[src/rtl/refill_port_arbiter.sv]
// Shares one AXI4 read master between the instr- and data-cache refill engines.
// Round-robin grant, one INCR burst per cache line, beats steered to the owner.

// Per-requester return path: ack pulse, forwarded refill words, done/err pulse.
module refill_return_lane #(
  parameter int DATA_WIDTH = 32
) (
  input  logic                  clk,
  input  logic                  rst,
  input  logic                  grant,
  input  logic                  beat,
  input  logic                  final_beat,
  input  logic                  burst_err,
  input  logic [DATA_WIDTH-1:0] beat_data,
  output logic                  ack,
  output logic                  rvalid,
  output logic                  done,
  output logic                  err,
  output logic [DATA_WIDTH-1:0] rdata
);
  // Register everything handed back so the owner sees each word one cycle after the beat.
  always_ff @(posedge clk or posedge rst) begin
    if (rst) begin
      ack    <= 1'b0;
      rvalid <= 1'b0;
      done   <= 1'b0;
      err    <= 1'b0;
      rdata  <= '0;
    end else begin
      ack    <= grant;
      rvalid <= beat;
      done   <= beat && final_beat;
      err    <= beat && final_beat && burst_err;
      if (beat) rdata <= beat_data;
    end
  end
endmodule

module refill_port_arbiter #(
  parameter int ADDR_WIDTH = 32,
  parameter int DATA_WIDTH = 32,
  parameter int LINE_WORDS = 4
) (
  input  logic                  clk,
  input  logic                  rst,
  input  logic                  i_req,
  input  logic [ADDR_WIDTH-1:0] i_addr,
  output logic                  i_ack,
  output logic [DATA_WIDTH-1:0] i_rdata,
  output logic                  i_rvalid,
  output logic                  i_done,
  output logic                  i_err,
  input  logic                  d_req,
  input  logic [ADDR_WIDTH-1:0] d_addr,
  output logic                  d_ack,
  output logic [DATA_WIDTH-1:0] d_rdata,
  output logic                  d_rvalid,
  output logic                  d_done,
  output logic                  d_err,
  output logic [ADDR_WIDTH-1:0] m_araddr,
  output logic [7:0]            m_arlen,
  output logic [2:0]            m_arsize,
  output logic [1:0]            m_arburst,
  output logic                  m_arvalid,
  input  logic                  m_arready,
  input  logic [DATA_WIDTH-1:0] m_rdata,
  input  logic [1:0]            m_rresp,
  input  logic                  m_rlast,
  input  logic                  m_rvalid,
  output logic                  m_rready
);
  localparam int LINE_BYTES = LINE_WORDS * DATA_WIDTH / 8;
  localparam int CNT_W      = $clog2(LINE_WORDS);
  localparam logic [ADDR_WIDTH-1:0] LINE_MASK = ~ADDR_WIDTH'(LINE_BYTES - 1);

  typedef enum logic [1:0] {S_IDLE, S_ADDR, S_DATA} state_t;

  state_t           state, state_nxt;
  logic             owner;       // 0 = instr, 1 = data
  logic             last_grant;  // 0 = instr, 1 = data
  logic [CNT_W-1:0] beat_cnt;
  logic             err_acc;

  logic             grant_go, grant_sel;
  logic             beat_fire, beat_final, beat_err;
  logic [1:0]       lane_grant, lane_beat;
  logic [1:0]       lane_ack, lane_rvalid, lane_done, lane_err;
  logic [1:0][DATA_WIDTH-1:0] lane_rdata;

  assign m_arlen   = 8'(LINE_WORDS - 1);
  assign m_arsize  = 3'($clog2(DATA_WIDTH / 8));
  assign m_arburst = 2'b01;

  // State register.
  always_ff @(posedge clk or posedge rst) begin
    if (rst) state <= S_IDLE;
    else     state <= state_nxt;
  end

  // Next state: one address phase, then stay in DATA until the final beat.
  always_comb begin
    state_nxt = state;
    case (state)
      S_IDLE:  if (i_req || d_req)          state_nxt = S_ADDR;
      S_ADDR:  if (m_arvalid && m_arready)  state_nxt = S_DATA;
      S_DATA:  if (beat_fire && beat_final) state_nxt = S_IDLE;
      default:                              state_nxt = S_IDLE;
    endcase
  end

  // Decode: arbitration winner, beat acceptance and per-lane steering.
  always_comb begin
    m_rready   = (state == S_DATA);
    grant_go   = (state == S_IDLE) && (i_req || d_req);
    // Data wins when alone, or on a tie when instr had the previous grant.
    grant_sel  = d_req && (!i_req || !last_grant);
    beat_fire  = (state == S_DATA) && m_rvalid;
    beat_final = (beat_cnt == CNT_W'(LINE_WORDS - 1));
    // A response error or an rlast that disagrees with our own count taints the line.
    beat_err   = (m_rresp != 2'b00) || (m_rlast != beat_final);
    lane_grant = grant_go  ? (grant_sel ? 2'b10 : 2'b01) : 2'b00;
    lane_beat  = beat_fire ? (owner     ? 2'b10 : 2'b01) : 2'b00;
  end

  // AR channel, ownership and burst bookkeeping.
  always_ff @(posedge clk or posedge rst) begin
    if (rst) begin
      m_arvalid  <= 1'b0;
      m_araddr   <= '0;
      owner      <= 1'b0;
      last_grant <= 1'b1;
      beat_cnt   <= '0;
      err_acc    <= 1'b0;
    end else begin
      if (grant_go) begin
        m_arvalid  <= 1'b1;
        m_araddr   <= (grant_sel ? d_addr : i_addr) & LINE_MASK;
        owner      <= grant_sel;
        last_grant <= grant_sel;
      end else if (state == S_ADDR && m_arready) begin
        m_arvalid  <= 1'b0;
      end
      if (beat_fire) begin
        if (beat_final) begin
          beat_cnt <= '0;
          err_acc  <= 1'b0;
        end else begin
          beat_cnt <= beat_cnt + 1'b1;
          err_acc  <= err_acc | beat_err;
        end
      end
    end
  end

  for (genvar g = 0; g < 2; g++) begin : g_lane
    refill_return_lane #(.DATA_WIDTH(DATA_WIDTH)) u_lane (
      .clk        (clk),
      .rst        (rst),
      .grant      (lane_grant[g]),
      .beat       (lane_beat[g]),
      .final_beat (beat_final),
      .burst_err  (err_acc | beat_err),
      .beat_data  (m_rdata),
      .ack        (lane_ack[g]),
      .rvalid     (lane_rvalid[g]),
      .done       (lane_done[g]),
      .err        (lane_err[g]),
      .rdata      (lane_rdata[g])
    );
  end

  assign i_ack    = lane_ack[0];
  assign i_rvalid = lane_rvalid[0];
  assign i_done   = lane_done[0];
  assign i_err    = lane_err[0];
  assign i_rdata  = lane_rdata[0];
  assign d_ack    = lane_ack[1];
  assign d_rvalid = lane_rvalid[1];
  assign d_done   = lane_done[1];
  assign d_err    = lane_err[1];
  assign d_rdata  = lane_rdata[1];
endmodule

[config.mk]
export PLATFORM = ihp-sg13g2
export DESIGN_NAME = refill_port_arbiter
export DESIGN_NICKNAME = d
export VERILOG_FILES = /design/src/rtl/refill_port_arbiter.sv
export SDC_FILE = /design/constraint.sdc
export NUM_CORES = 1
export LEC_CHECK = 0
export ABC_CLOCK_PERIOD_IN_PS = 3000
export BUFFER_PORTS_ARGS = -buffer_cell sg13g2_buf_2
export CORE_AREA = 25 25 196 131
export DETAILED_ROUTE_END_ITERATION = 6
export DIE_AREA = 0 0 221 156
export PLACE_DENSITY_LB_ADDON = 0.2
export SYNTH_ARGS = -nofsm -noshare
export SYNTH_HDL_FRONTEND = slang
export SYNTH_SLANG_ARGS = --single-unit
[constraint.sdc]
create_clock -name clk -period 3 [get_ports clk]
set_input_delay 0.15 -clock clk [delete_from_list [all_inputs] [get_ports clk]]
set_output_delay 0.15 -clock clk [all_outputs]
set_load 0.03 [all_outputs]
# --- Word-level counts from Yosys, hierarchy flattened ---
# Cells that the tools add are included.
# Widths: inputs -> output; s select.
totals:
  regBits: 108
  in_bits: 105
classes:
  bitwise: 1
  muxes: 13
  n_reduce_logical: 19
  addsub: 1
  eq_ne: 7
ops:
  columns: ["cell", "count"]
  rows:
  - ["$mux 32", 1]
  - ["$mux 2", 8]
  - ["$logic_and 1x1->1", 10]
  - ["$pmux 2 s3", 1]
  - ["$eq 2x2->1 const B", 2]
  - ["$ne 2x1->1 const B", 2]
  - ["$reduce_bool 2->1", 2]
  - ["$logic_or 1x1->1", 3]
  - ["$mux 1", 3]
  - ["$reduce_and 3->1", 1]
  - ["$add 2x1->2 const B", 1]
  - ["$eq 2x1->1 const B", 1]
  - ["$logic_not 1->1", 2]
  - ["$logic_not 2->1", 1]
  - ["$ne 2x2->1 const B", 1]
  - ["$ne 1x1->1", 1]
  - ["$or 1x1->1", 1]

# --- Logic depth before layout (Yosys ltp) ---
# Gate-level depths: netlist of the first run.
logic_depth:
  word_depth: 5
  mapped_depth: 5
  mapped_depth_nobuf: 3

# --- By module ---
# Synthesis of the first run repeated with hierarchy kept, for this count alone.
unflattened:
  cells_unflattened: 410
  hier_area_um2: 9076.3
by_module_without_submodules:
  columns: ["mod", "instances", "cells_per_inst", "area_each_um2", "seq_area_each_um2"]
  rows:
  - ["refill_return_lane", 2, 75, 2560.1, 1763.6]
  - ["refill_port_arbiter", 1, 260, 3956.1, 1763.6]

# --- Worst setup path after synthesis of the first run ---
# Ideal clock, no wire load.
synth_path:
  path_type: "register to register"
  from: "register state[0]"
  to: "register g_lane[0].u_lane.rdata[10]"
  period_less_slack_ns: 0.968
  stages_incl_launch_ff: 6
  setup_slack_ns: 2.032
  setup_ns: 0.122
  t_arrival_ns: 0.845
  required_time_ns: 2.878
  path_cell_list: "dfrbpq_1 nand3b_1 buf_4 nor2_2 buf_8 mux2_1"
synth_via:
  elab_chain_len: 3
synth_rtl:
  columns: ["element", "line_no", "source"]
  rows:
  - ["start: declaration", "78", "state_t state, state_nxt;"]
  - ["start signal: assignment", "97", "else state <= state_nxt;"]
  - ["$eq 2x2->1", "117", "beat_fire = (state == S_DATA) && m_rvalid;"]
  - ["$logic_and 1x1->1", "117", null]
  - ["$mux 2", "122", "lane_beat = beat_fire ? (owner ? 2'b10 : 2'b01) : 2'b00;"]
  - ["end signal: assignment", "34", "if (beat) rdata <= beat_data;"]
  - ["end: declaration", "19", "output logic [DATA_WIDTH-1:0] rdata"]
# No other way between the ends.
# A chain may end at the register's enable or synchronous reset.

# --- Worst setup path after layout of the first run ---
layout_path:
  from: "register state[1]"
  to: "register g_lane[0].u_lane.rdata[14]"
# The elaborated chain is that of the path after synthesis.

==> key figures, run 1 <==
Status
  • Outcome: finished, violations left
  • Failing checks: fanout limit

Final layout
  • Area of the multi-input gates: 0.00266 mm^2
  • Syn-to-layout area delta: 30.9%
  • Post-layout net count: 722
  • Area taken by flip-flops and latches: 0.00529 mm^2
  • Fraction of layout instances using a drive strength above 1: 37.0%
  • Diode insertion count for antenna repair: 0
  • Fill cell total of the finished layout: 792
  • Layout Utilization: 63.8%

Worst setup path
  • Combined buffer and inverter count along the critical path: 2
  • Worst reg2reg setup slack: 1.34 ns
  • Category of the most critical setup path: flop to flop
  • Largest driver fanout on the critical path: 8
  • Startpoint types: flop
  • Cells traversed along the worst timing path: nand3b_1 > nor2_2 > buf_1 > buf_1 > mux2_1
  • Gate family responsible for the most delay along the worst path: simple AND/OR/NAND/NOR gates
  • Most frequent cell on the critical path: sg13g2_buf_1
  • Peak per-stage delay on the critical path: 0.30 ns
  • Worst path slowest cell: sg13g2_nor2_2
  • Req. time, crit path: 3.17 ns
  • Critical path endpoint category: flop
  • Signal arrival time at the worst endpoint: 1.83 ns

Timing
  • Smallest hold slack: 0.0404 ns
  • Setup TNS Final: 0 ns
  • Unrepaired setup endpoints after global routing: no
  • Clock Skew: 0.00646 ns
  • Crit path setup slack, layout: 1.34 ns
  • Max-slew violation count: 0
  • Maximum achievable frequency: 603 MHz
  • Final min period: 1.66 ns
  • Number of hold violations in the final report: 0
  • Slew at the pin closest to its max-slew limit: 0.296 ns
  • Ratio of final minimum period to clock period: 55.3%
  • Total setup violations reported at the end of the flow: 0
  • Relative slew slack: 88.2%
  • Number of max-fanout violations in the final report: 1

Route
  • Wire per inst: 34.1 um
  • Remaining DRCs: 0
  • Detailed-route via count: 3,731
  • DR iter-0 viols: 269
  • Pre-Repair DR Iteration Count: 4
  • WL final: 21,100 um
  • Remaining antenna violation count: 0
  • Via count normalized by instance count: 6.03

Clock tree
  • Clock tree from TritonCTS: done
  • Clock-pin slew of the registers on the worst-case setup and hold paths: 0.03 ns
  • Number of buffers on the longest clock path: 2
  • Clock H-tree levels: 4
  • Post-CTS setup buffer count: 0
  • Cts bufs inserted: 17
  • Cells resized by post-CTS repair: 0
  • TritonCTS sink count: 108
  • Insertion delay of the later-clocked pin in the worst-skew pair: 0.30 ns
  • Root Driver: sg13g2_buf_8
  • Number of buffers inserted for hold repair after clock tree synthesis: 0

Placed design
  • Final HPWL DP: 17,400 um
  • Pre-CTS worst setup slack: 1.32 ns
  • GP Congestion: 0.561
  • Number of input and output port buffers inserted: 198

Global route
  • Vias in the first global route: 4,064
  • First-pass GRT wire length: 31,000 um
  • Maximum number of pins on one net before global-route repair: 17
  • Number of antenna violations at the first check in global routing: 0
  • Gr ovfl total: 0
  • Global router's overall resource usage: 8.09%

Pwr
  • Static leakage: 485 nW
  • Max VDD drop: 2.47 mV
  • Power per Cell Area: 293 mW/mm^2
  • Final Total Pwr: 0.00324 W

Floorplanning
  • I/O Pins: 224
  • Tap cell count: 0
  • Vert. Die Dim: 156 um
  • Number of placement rows: 27
  • Starting Density: 48.7%
  • Floorplan Core Area: 0.0174 mm^2
  • Die X-Extent: 221 um
  • Area of the die: 0.0345 mm^2

Hold path
  • Worst min-delay path category: primary input to flop

Yosys
  • Area share of the largest cell type after synthesis: 62.5%
  • Commonest cells post-synth: 108 x sg13g2_dfrbpq_1, 58 x sg13g2_mux2_1, 56 x sg13g2_nand4_1, 34 x sg13g2_buf_1, 33 x sg13g2_o21ai_1
  • Proportion of synthesized chip area in sequential cells: 62.5%
  • Main area contributors after synthesis: sg13g2_dfrbpq_1 62%, sg13g2_mux2_1 12%, sg13g2_nand4_1 7.2%, sg13g2_o21ai_1 3.5%, sg13g2_nand3_1 3.1%
  • Most used standard cell by instance count after synthesis: sg13g2_dfrbpq_1
  • Synth Cell Area: 0.00847 mm^2
  • Cell count after synthesis: 377
  • Leading register cell type out of synthesis: sg13g2_dfrbpq_1
  • Unique cell type count in the Yosys netlist: 28
  • Seq cells post-synth: 108
  • Dominant cell type by area after synthesis: sg13g2_dfrbpq_1
  • Warnings from Yosys: 1
  • Syn Area/Cell: 22.5 um^2

Flow run
  • Number of maximum-capacitance constraint violations: 0
==> area by class of cell <==
type / count / share of cell area (%)
clock buffer: 17 / 6.76
clock inverter: 4 / 0.196
inverter: 7 / 0.344
multi-input combinational: 212 / 24.0
sequential: 108 / 47.7
tie: 17 / 1.11
timing repair buffer: 254 / 19.9
==> cells in the final DEF, fill, tap and decap left out, drive strengths merged, types with 3 or more instances in the layout <==
cell type | synthesis | layout
buf | 48 | 271
dfrbpq | 108 | 108
inv | 7 | 11
mux2 | 64 | 64
nand2 | 4 | 4
nand2b | 3 | 3
nand3 | 29 | 29
nand4 | 56 | 56
nor2 | 5 | 5
o21ai | 33 | 33
tiehi | 1 | 4
tielo | 1 | 13
==> power by group <==
| group | total (W) | switching, W | internal [W] |
|---|---|---|---|
| Clock | 0.00120 | 0.000398 | 0.000802 |
| Combinational | 0.000102 | 0.0000630 | 0.0000386 |
| Sequential | 0.00194 | 0 | 0.00194 |
| Total | 0.00324 | 0.000461 | 0.00278 |
==> per-layer routing <==
metal,vias to the layer above,part of all wire [%],global-route usage [%],wire (um)
Metal1,1903,-,-,-
Metal2,1773,58,21.6,12100
Metal3,55,41,11.9,8700
Metal4,0,1.3,0,272
Metal5,-,0,0,0
==> kinds of logic (layout without fill, tap and decap cells) <==
| kind of cell | after synthesis | count (layout) | share of synthesized area (%) |
|---|---|---|---|
| AOI/OAI and AO/OA | 37 | 37 | 4.05 |
| xor gates and xnor gates | 3 | 3 | 0.514 |
| buffers and inverters | 55 | 282 | 5.96 |
| DFF | 108 | 108 | 62.5 |
| muxes | 64 | 64 | 13.8 |
| other | 2 | 17 | 0.171 |
| and+or+nand+nor | 108 | 108 | 13.0 |
==> registers in the layout (all words and copies together) (netlist names) <==
signal                cells
err_acc                   1
g_lane.u_lane.ack         2
g_lane.u_lane.done        2
owner                     1
beat_cnt                  2
m_araddr                 28
g_lane.u_lane.rdata      64
last_grant                1
g_lane.u_lane.err         2
state                     2
m_arvalid                 1
g_lane.u_lane.rvalid      2
==> worst paths after layout <==
check | end | depth (start not counted) | startpoint
min in group asynchronous | g_lane[1].u_lane.rdata[18] | 2 | rst
min reg2reg | beat_cnt[1] | 1 | beat_cnt[1]
min | m_araddr[5] | 3 | d_addr[5]
max | g_lane[0].u_lane.rdata[14] | 5 | state[1]
max reg2reg | g_lane[0].u_lane.rdata[14] | 5 | state[1]
max in group asynchronous | g_lane[1].u_lane.rdata[4] | 6 | rst
==> per-stage QoR <==
step	std cells	cell area, um^2
after floorplan	392	8580
after global placement	598	10300
after detailed placement	598	10300
after CTS	619	11100
after global routing	619	11100
final	619	11100
==> worst reg2reg max path: stages (launching register included) <==
cell,delay [ns]
sg13g2_dfrbpq_1,0.22
sg13g2_nand3b_1,0.29
sg13g2_nor2_2,0.30
sg13g2_buf_1,0.24
sg13g2_buf_1,0.27
sg13g2_mux2_1,0.22
No activity file was read; power rests on OpenSTA's default activity.
==> inputs of run 2 (changes only) <==
--- a/config.mk
+++ b/config.mk
@@ -5,7 +5,7 @@
 export SDC_FILE = /design/constraint.sdc
 export NUM_CORES = 1
 export LEC_CHECK = 0
-export ABC_CLOCK_PERIOD_IN_PS = 3000
+export ABC_CLOCK_PERIOD_IN_PS = 1700
 export BUFFER_PORTS_ARGS = -buffer_cell sg13g2_buf_2
 export CORE_AREA = 25 25 196 131
 export DETAILED_ROUTE_END_ITERATION = 6
==> constraint.sdc (replaced) <==
create_clock -name clk -period 1.7 [get_ports clk]
set_input_delay 0.085 -clock clk [delete_from_list [all_inputs] [get_ports clk]]
set_output_delay 0.085 -clock clk [all_outputs]
set_load 0.03 [all_outputs]
==> run 2 against run 1 <==
Compared with the run above:
- the flow still finishes with violations (fanout limit)
- sequential power is 77% higher
- largest cell class unchanged
- design area is 13% higher
- worst setup slack worse by 1.2 ns
- sequential share of layout area is 5.4 points lower
- non-clock buffer count is 88 higher
- largest power group unchanged
- sequential cell count stayed put
- power is 79% higher
- via count is 11% higher
- critical path type unchanged
- register-to-register slack worse by 1.2 ns
- global-route usage is 0.68 points higher
- clock skew is 0.0031 ns lower
==> key figures, run 2 (synthesis results as in run 1) <==
Route
  • Via count normalized by instance count: 5.88
  • Remaining antenna violation count: 0
  • Detailed-route via count: 4,155
  • Remaining DRCs: 0
  • WL final: 22,800 um
  • Pre-Repair DR Iteration Count: 4
  • DR iter-0 viols: 384
  • Wire per inst: 32.2 um

Global route
  • Number of antenna violations at the first check in global routing: 0
  • Vias in the first global route: 4,472
  • Global router's overall resource usage: 8.77%
  • Maximum number of pins on one net before global-route repair: 17
  • Metal3 usage in global routing: 12.7%
  • Global-route track usage on Metal2: 23.2%
  • Metal4 GRT Util: 0.480%
  • Busiest layer in global routing: Metal2
  • First-pass GRT wire length: 33,500 um
  • Gr ovfl total: 0

Clock tree
  • Post-CTS setup buffer count: 0
  • Clock H-tree levels: 4
  • Clock tree from TritonCTS: done
  • TritonCTS sink count: 108
  • Clock-pin slew of the registers on the worst-case setup and hold paths: 0.03 ns
  • Cts bufs inserted: 17
  • Insertion delay of the later-clocked pin in the worst-skew pair: 0.29 ns
  • Number of buffers on the longest clock path: 2
  • Root Driver: sg13g2_buf_8

Placed design
  • Cell area reported after detailed placement: 0.0104 mm^2
  • Number of input and output port buffers inserted: 198
  • Final HPWL DP: 17,600 um
  • GP Congestion: 0.565
  • Pre-CTS worst setup slack: 0.471 ns

Final layout
  • Layout Utilization: 71.9%
  • Largest Register: g_lane.u_lane.rdata
  • Max FFs per register: 64
  • Syn-to-layout area delta: 47.7%
  • Post-layout net count: 810
  • Highest-count cells in the layout ignoring fill and taps: 206 x sg13g2_buf_2, 108 x sg13g2_dfrbpq_1, 79 x sg13g2_dlygate4sd3_1
  • Leading registers by flop count: g_lane.u_lane.rdata: 64 flops, m_araddr: 28 flops
  • Post-route cell area: 0.0125 mm^2
  • Diode insertion count for antenna repair: 0
  • Fraction of layout instances using a drive strength above 1: 33.8%
  • Commonest non-fill, non-tap cell in the layout: sg13g2_buf_2

Worst setup path
  • Category of the most critical setup path: flop to flop
  • Peak per-stage delay on the critical path: 0.37 ns
  • Cells traversed along the worst timing path: nor2_2 > buf_1 > buf_2 > buf_1 > nand4_1 > nand3_1 > dlygate4sd3_1
  • Largest driver fanout on the critical path: 8
  • Gate family responsible for the most delay along the worst path: buffers and inverters
  • Req. time, crit path: 1.88 ns
  • Startpoint types: flop
  • Combined buffer and inverter count along the critical path: 4
  • Most frequent cell on the critical path: sg13g2_buf_1
  • Worst path slowest cell: sg13g2_dlygate4sd3_1
  • Critical path endpoint category: flop
  • Signal arrival time at the worst endpoint: 1.74 ns

Pwr
  • Switching power summed over all nets: 0.000831 W
  • Int Power: 0.00499 W
  • Power share of the clock group: 36.4%
  • Proportion of power drawn by combinational gates: 4.6%
  • Register share of total power: 59.0%
  • Max VDD drop: 9.42 mV
  • Switching share of total power: 14.3%
  • Power per Cell Area: 465 mW/mm^2
  • Static leakage: 426 nW

Timing
  • Relative slew slack: 90.3%
  • Unrepaired setup endpoints after global routing: no
  • Number of max-fanout violations in the final report: 1
  • Maximum achievable frequency: 640 MHz
  • Final min period: 1.56 ns
  • Total setup violations reported at the end of the flow: 0
  • Max-slew violation count: 0
  • Clock Skew: 0.00339 ns
  • Setup TNS Final: 0 ns
  • Number of hold violations in the final report: 0
  • Slew at the pin closest to its max-slew limit: 0.244 ns
  • Crit path setup slack, layout: 0.137 ns
  • Ratio of final minimum period to clock period: 91.9%

Flow run
  • Number of maximum-capacitance constraint violations: 0

Floorplanning
  • Vert. Die Dim: 156 um
  • Area of the die: 0.0345 mm^2
  • Number of placement rows: 27
  • Tap cell count: 0
  • Die X-Extent: 221 um
  • I/O Pins: 224
  • Starting Density: 48.7%
  • Floorplan Core Area: 0.0174 mm^2

Status
  • Outcome: finished, violations left
  • Failing checks: fanout limit

Hold path
  • Worst min-delay path category: primary input to flop
-- run 2: area by class of cell --
class,count,area (um^2)
timing repair buffer,342,3630
multi-input combinational,212,2660
clock inverter,4,21.8
clock buffer,17,749
inverter,7,39.9
sequential,108,5290
fill,735,4880
tie,17,123
-- run 2: path summary, 6_finish.rpt --
check / from / end / slack, ns / cells after the start
max in group asynchronous: rst / g_lane[1].u_lane.rdata[16] / 1.08 / 5
setup / recovery: state[0] / m_araddr[26] / 0.14 / 7
hold / removal: i_addr[18] / m_araddr[18] / 0.01 / 3
min in group asynchronous: rst / m_araddr[29] / 0.07 / 2
hold reg to reg: beat_cnt[1] / beat_cnt[1] / 0.30 / 1
setup reg to reg: state[0] / m_araddr[26] / 0.14 / 7
-- run 2: timing repair --
action / in CTS / in global routing
hold endpoints to repair: 86 / 0
resized for setup: 0 / 0
hold buffers: 79 / 0
-- run 2: layer usage --
metal	wire, um	up-vias
Metal1	-	2084
Metal2	12900	1954
Metal3	8990	117
Metal4	848	0
Metal5	0	-
-- run 2: worst register-to-register path, stage by stage, from the launching register on --
cell and delay [ns]:
sg13g2_dfrbpq_1 0.20, sg13g2_nor2_2 0.12, sg13g2_buf_1 0.20, sg13g2_buf_2 0.17, sg13g2_buf_1 0.15, sg13g2_nand4_1 0.15
sg13g2_nand3_1 0.07, sg13g2_dlygate4sd3_1 0.37
-- run 2: power groups by stage --
| stage | Sequential [W] | Combinational, W | Clock (W) |
|---|---|---|---|
| 4_1_cts | 0.00343 | 0.000263 | 0.00214 |
| 3_5_place_dp | 0.00346 | 0.000179 | 0 |
| 5_1_grt | 0.00343 | 0.000289 | 0.00224 |
| 3_3_place_gp | 0.00346 | 0.000174 | 0 |
| 2_1_floorplan | 0.00346 | 0.0000761 | 0 |
| 6_report | 0.00343 | 0.000270 | 0.00212 |
-- run 2: metrics by stage --
stage          hold slack (ns)  power, W  instances
2_1_floorplan            0.198   0.00354        392
3_3_place_gp             0.272   0.00364        607
3_5_place_dp             0.276   0.00364        607
4_1_cts               0.000760   0.00584        707
5_1_grt                0.00390   0.00595        707
6_report                0.0112   0.00582        707
==> inputs of run 3 (changes only) <==
--- a/config.mk
+++ b/config.mk
@@ -5,11 +5,12 @@
 export SDC_FILE = /design/constraint.sdc
 export NUM_CORES = 1
 export LEC_CHECK = 0
+export ABC_AREA = 1
 export ABC_CLOCK_PERIOD_IN_PS = 1700
 export BUFFER_PORTS_ARGS = -buffer_cell sg13g2_buf_2
-export CORE_AREA = 25 25 196 131
+export CORE_AREA = 25 25 198 132
 export DETAILED_ROUTE_END_ITERATION = 6
-export DIE_AREA = 0 0 221 156
+export DIE_AREA = 0 0 223 157
 export PLACE_DENSITY_LB_ADDON = 0.2
 export SYNTH_ARGS = -nofsm -noshare
 export SYNTH_HDL_FRONTEND = slang
==> run 3 against run 2 <==
Compared with the run above:
- the run still ends with fanout limit unresolved
- first-iteration DRC count fell by 12%
- clock skew rose by 0.0093 ns
- cell count rose by 15%
- clock-buffer cell count did not move
- synthesized cell count rose by 29%
- power rose by 96%
- critical endpoint is now m_araddr[25]
==> key figures, run 3 <==
Status
  • Outcome: finished, violations left
  • Failing checks: fanout limit

Yosys
  • Commonest cells post-synth: 108 x sg13g2_dfrbpq_1, 85 x sg13g2_nand2_1, 69 x sg13g2_o21ai_1, 57 x sg13g2_nand3_1, 45 x sg13g2_inv_1
  • Area share of the largest cell type after synthesis: 61.4%
  • Syn Area/Cell: 17.8 um^2
  • Dominant cell type by area after synthesis: sg13g2_dfrbpq_1
  • Most used standard cell by instance count after synthesis: sg13g2_dfrbpq_1
  • Unique cell type count in the Yosys netlist: 23
  • Cell count after synthesis: 485
  • Warnings from Yosys: 1
  • Leading register cell type out of synthesis: sg13g2_dfrbpq_1
  • Main area contributors after synthesis: sg13g2_dfrbpq_1 61%, sg13g2_o21ai_1 7.3%, sg13g2_nand2_1 7.2%, sg13g2_nand3_1 6.0%, sg13g2_nand4_1 3.5%
  • Seq cells post-synth: 108
  • Synth Cell Area: 0.00862 mm^2
  • Proportion of synthesized chip area in sequential cells: 61.4%

Worst setup path
  • Reg2reg start: state[0]
  • Category of the most critical setup path: flop to flop
  • Worst path slowest cell: sg13g2_dlygate4sd3_1
  • Cells traversed along the worst timing path: inv_8 > nand2_2 > nor2_2 > inv_8 > buf_2 > buf_1 > nand2_1 > nand3_1 > dlygate4sd3_1
  • Most frequent cell on the critical path: sg13g2_inv_8
  • Crit. Startpoint: state[0]
  • Peak per-stage delay on the critical path: 0.41 ns
  • Signal arrival time at the worst endpoint: 1.72 ns
  • Startpoint types: flop
  • Req. time, crit path: 1.88 ns
  • Largest driver fanout on the critical path: 8
  • Critical path endpoint category: flop

Placed design
  • Pre-CTS worst setup slack: 0.483 ns
  • Cell count after placement: 717
  • Number of input and output port buffers inserted: 198
  • GP Congestion: 0.557
  • Final HPWL DP: 18,800 um

Clock tree
  • Clock tree from TritonCTS: done
  • Root Driver: sg13g2_buf_8
  • Number of buffers on the longest clock path: 2
  • Insertion delay of the later-clocked pin in the worst-skew pair: 0.30 ns
  • Clock H-tree levels: 4
  • Cts bufs inserted: 17
  • Clock-pin slew of the registers on the worst-case setup and hold paths: 0.03 ns
  • TritonCTS sink count: 108

Floorplanning
  • Number of placement rows: 27
  • Starting Density: 49.0%
  • Floorplan Core Area: 0.0176 mm^2
  • Tap cell count: 0
  • Die X-Extent: 223 um
  • I/O Pins: 224
  • Area of the die: 0.0350 mm^2
  • Vert. Die Dim: 157 um

Final layout
  • Syn-to-layout area delta: 45.4%
  • Commonest non-fill, non-tap cell in the layout: sg13g2_buf_2
  • Diode insertion count for antenna repair: 0
  • Fraction of layout instances using a drive strength above 1: 30.5%
  • Layout Utilization: 71.2%
  • Area taken by flip-flops and latches: 0.00529 mm^2
  • Fill cell total of the finished layout: 787
  • Highest-count cells in the layout ignoring fill and taps: 202 x sg13g2_buf_2, 108 x sg13g2_dfrbpq_1, 85 x sg13g2_nand2_1
  • Largest Register: g_lane.u_lane.rdata
  • Count of non-filler cells in the finished layout: 816
  • Area of the multi-input gates: 0.00247 mm^2
  • Max FFs per register: 64
  • Leading registers by flop count: g_lane.u_lane.rdata: 64 flops, m_araddr: 28 flops
  • Post-layout net count: 919

Timing
  • Number of max-fanout violations in the final report: 1
  • Number of hold violations in the final report: 0
  • Max-slew violation count: 0
  • Smallest hold slack: 0.0116 ns
  • Total setup violations reported at the end of the flow: 0
  • Crit path setup slack, layout: 0.160 ns
  • Maximum achievable frequency: 649 MHz
  • Final min period: 1.54 ns
  • Unrepaired setup endpoints after global routing: no
  • Slew at the pin closest to its max-slew limit: 0.283 ns
  • Ratio of final minimum period to clock period: 90.6%
  • Setup TNS Final: 0 ns
  • Clock Skew: 0.0126 ns
  • Relative slew slack: 88.7%

Route
  • WL final: 23,900 um
  • DR iter-0 viols: 339
  • Remaining antenna violation count: 0
  • Via count normalized by instance count: 5.58
  • Wire per inst: 29.3 um
  • Pre-Repair DR Iteration Count: 4
  • Remaining DRCs: 0
  • Detailed-route via count: 4,550

Global route
  • Number of antenna violations at the first check in global routing: 0
  • Gr ovfl total: 0
  • Maximum number of pins on one net before global-route repair: 17
  • Vias in the first global route: 4,791
  • Global router's overall resource usage: 9.02%
  • First-pass GRT wire length: 35,300 um

Pwr
  • Max VDD drop: 7.97 mV
  • Static leakage: 429 nW
  • Power per Cell Area: 909 mW/mm^2

Hold path
  • Hold_sp: d_addr[26]
  • Worst min-delay path category: primary input to flop

Flow run
  • Number of maximum-capacitance constraint violations: 0
## run 3: cell count changes in the layout (fill, tap and decap cells not counted), moves of 6 or more
cell,delta
sg13g2_nand2_2,+22
sg13g2_o21ai_1,+36
sg13g2_mux2_1,-58
sg13g2_buf_1,+7
sg13g2_inv_1,+38
sg13g2_nand3_1,+28
sg13g2_nand4_1,-28
sg13g2_mux2_2,-6
sg13g2_nand2_1,+81
sg13g2_nor2_1,+9
## run 3: layout make-up
type / count / area share, %
Clock buffer: 17 / 5.98
Clock inverter: 4 / 0.174
Inverter: 48 / 2.35
Multi-Input combinational cell: 279 / 19.7
Sequential cell: 108 / 42.2
Tie cell: 17 / 0.985
Timing Repair Buffer: 343 / 28.6
## run 3: final timing paths
kind	cells after the start	end	slack [ns]
min in group asynchronous	3	g_lane[1].u_lane.rdata[1]	0.19
max	9	m_araddr[25]	0.16
min reg2reg	2	beat_cnt[1]	0.28
max reg2reg	9	m_araddr[25]	0.16
max in group asynchronous	4	g_lane[1].u_lane.rdata[7]	1.12
min	3	m_araddr[26]	0.01
## run 3: timing repair
item | CTS | global route
setup endpoints to repair | 0 | 7
gates resized for setup | 0 | 2
endpoints found under the hold margin | 86 | 2
setup buffers | 0 | 0
hold buffers | 75 | 3
## run 3: critical path: cells and delay by family (launching register included)
family                 cells  cell delay [ns]
AND/OR/NAND/NOR            4             0.37
buffers and inverters      5             0.80
flip-flops                 1             0.25
## run 3: cells by family after synthesis
group / share of synthesized area (%)
buffers and inverters: 9.77
AND/OR/NAND/NOR: 20.8
flip-flops: 61.4
AO/OA/AOI/OAI: 7.66
other: 0.168
XOR/XNOR: 0.168
## run 3: stage by stage
stage	instance area [um^2]	power, W
6_report	12500	0.0114
5_1_grt	12500	0.0119
4_1_cts	12500	0.0114
3_5_place_dp	10500	0.00888
3_3_place_gp	10500	0.00877
2_1_floorplan	8730	0.00760
## run 3: metal layers
layer	wire length, um	GRT usage [%]	vias to the layer above
Metal5	14	0	-
Metal2	13700	24.3	2116
Metal3	9400	12.9	119
Metal4	750	0.281	2
Metal1	-	-	2313
## run 3: power by group
group	internal, W	switching, W
sequential	0.00503	0.000420
clock	0.00141	0.000715
combinational	0.00150	0.00231
total	0.00795	0.00344
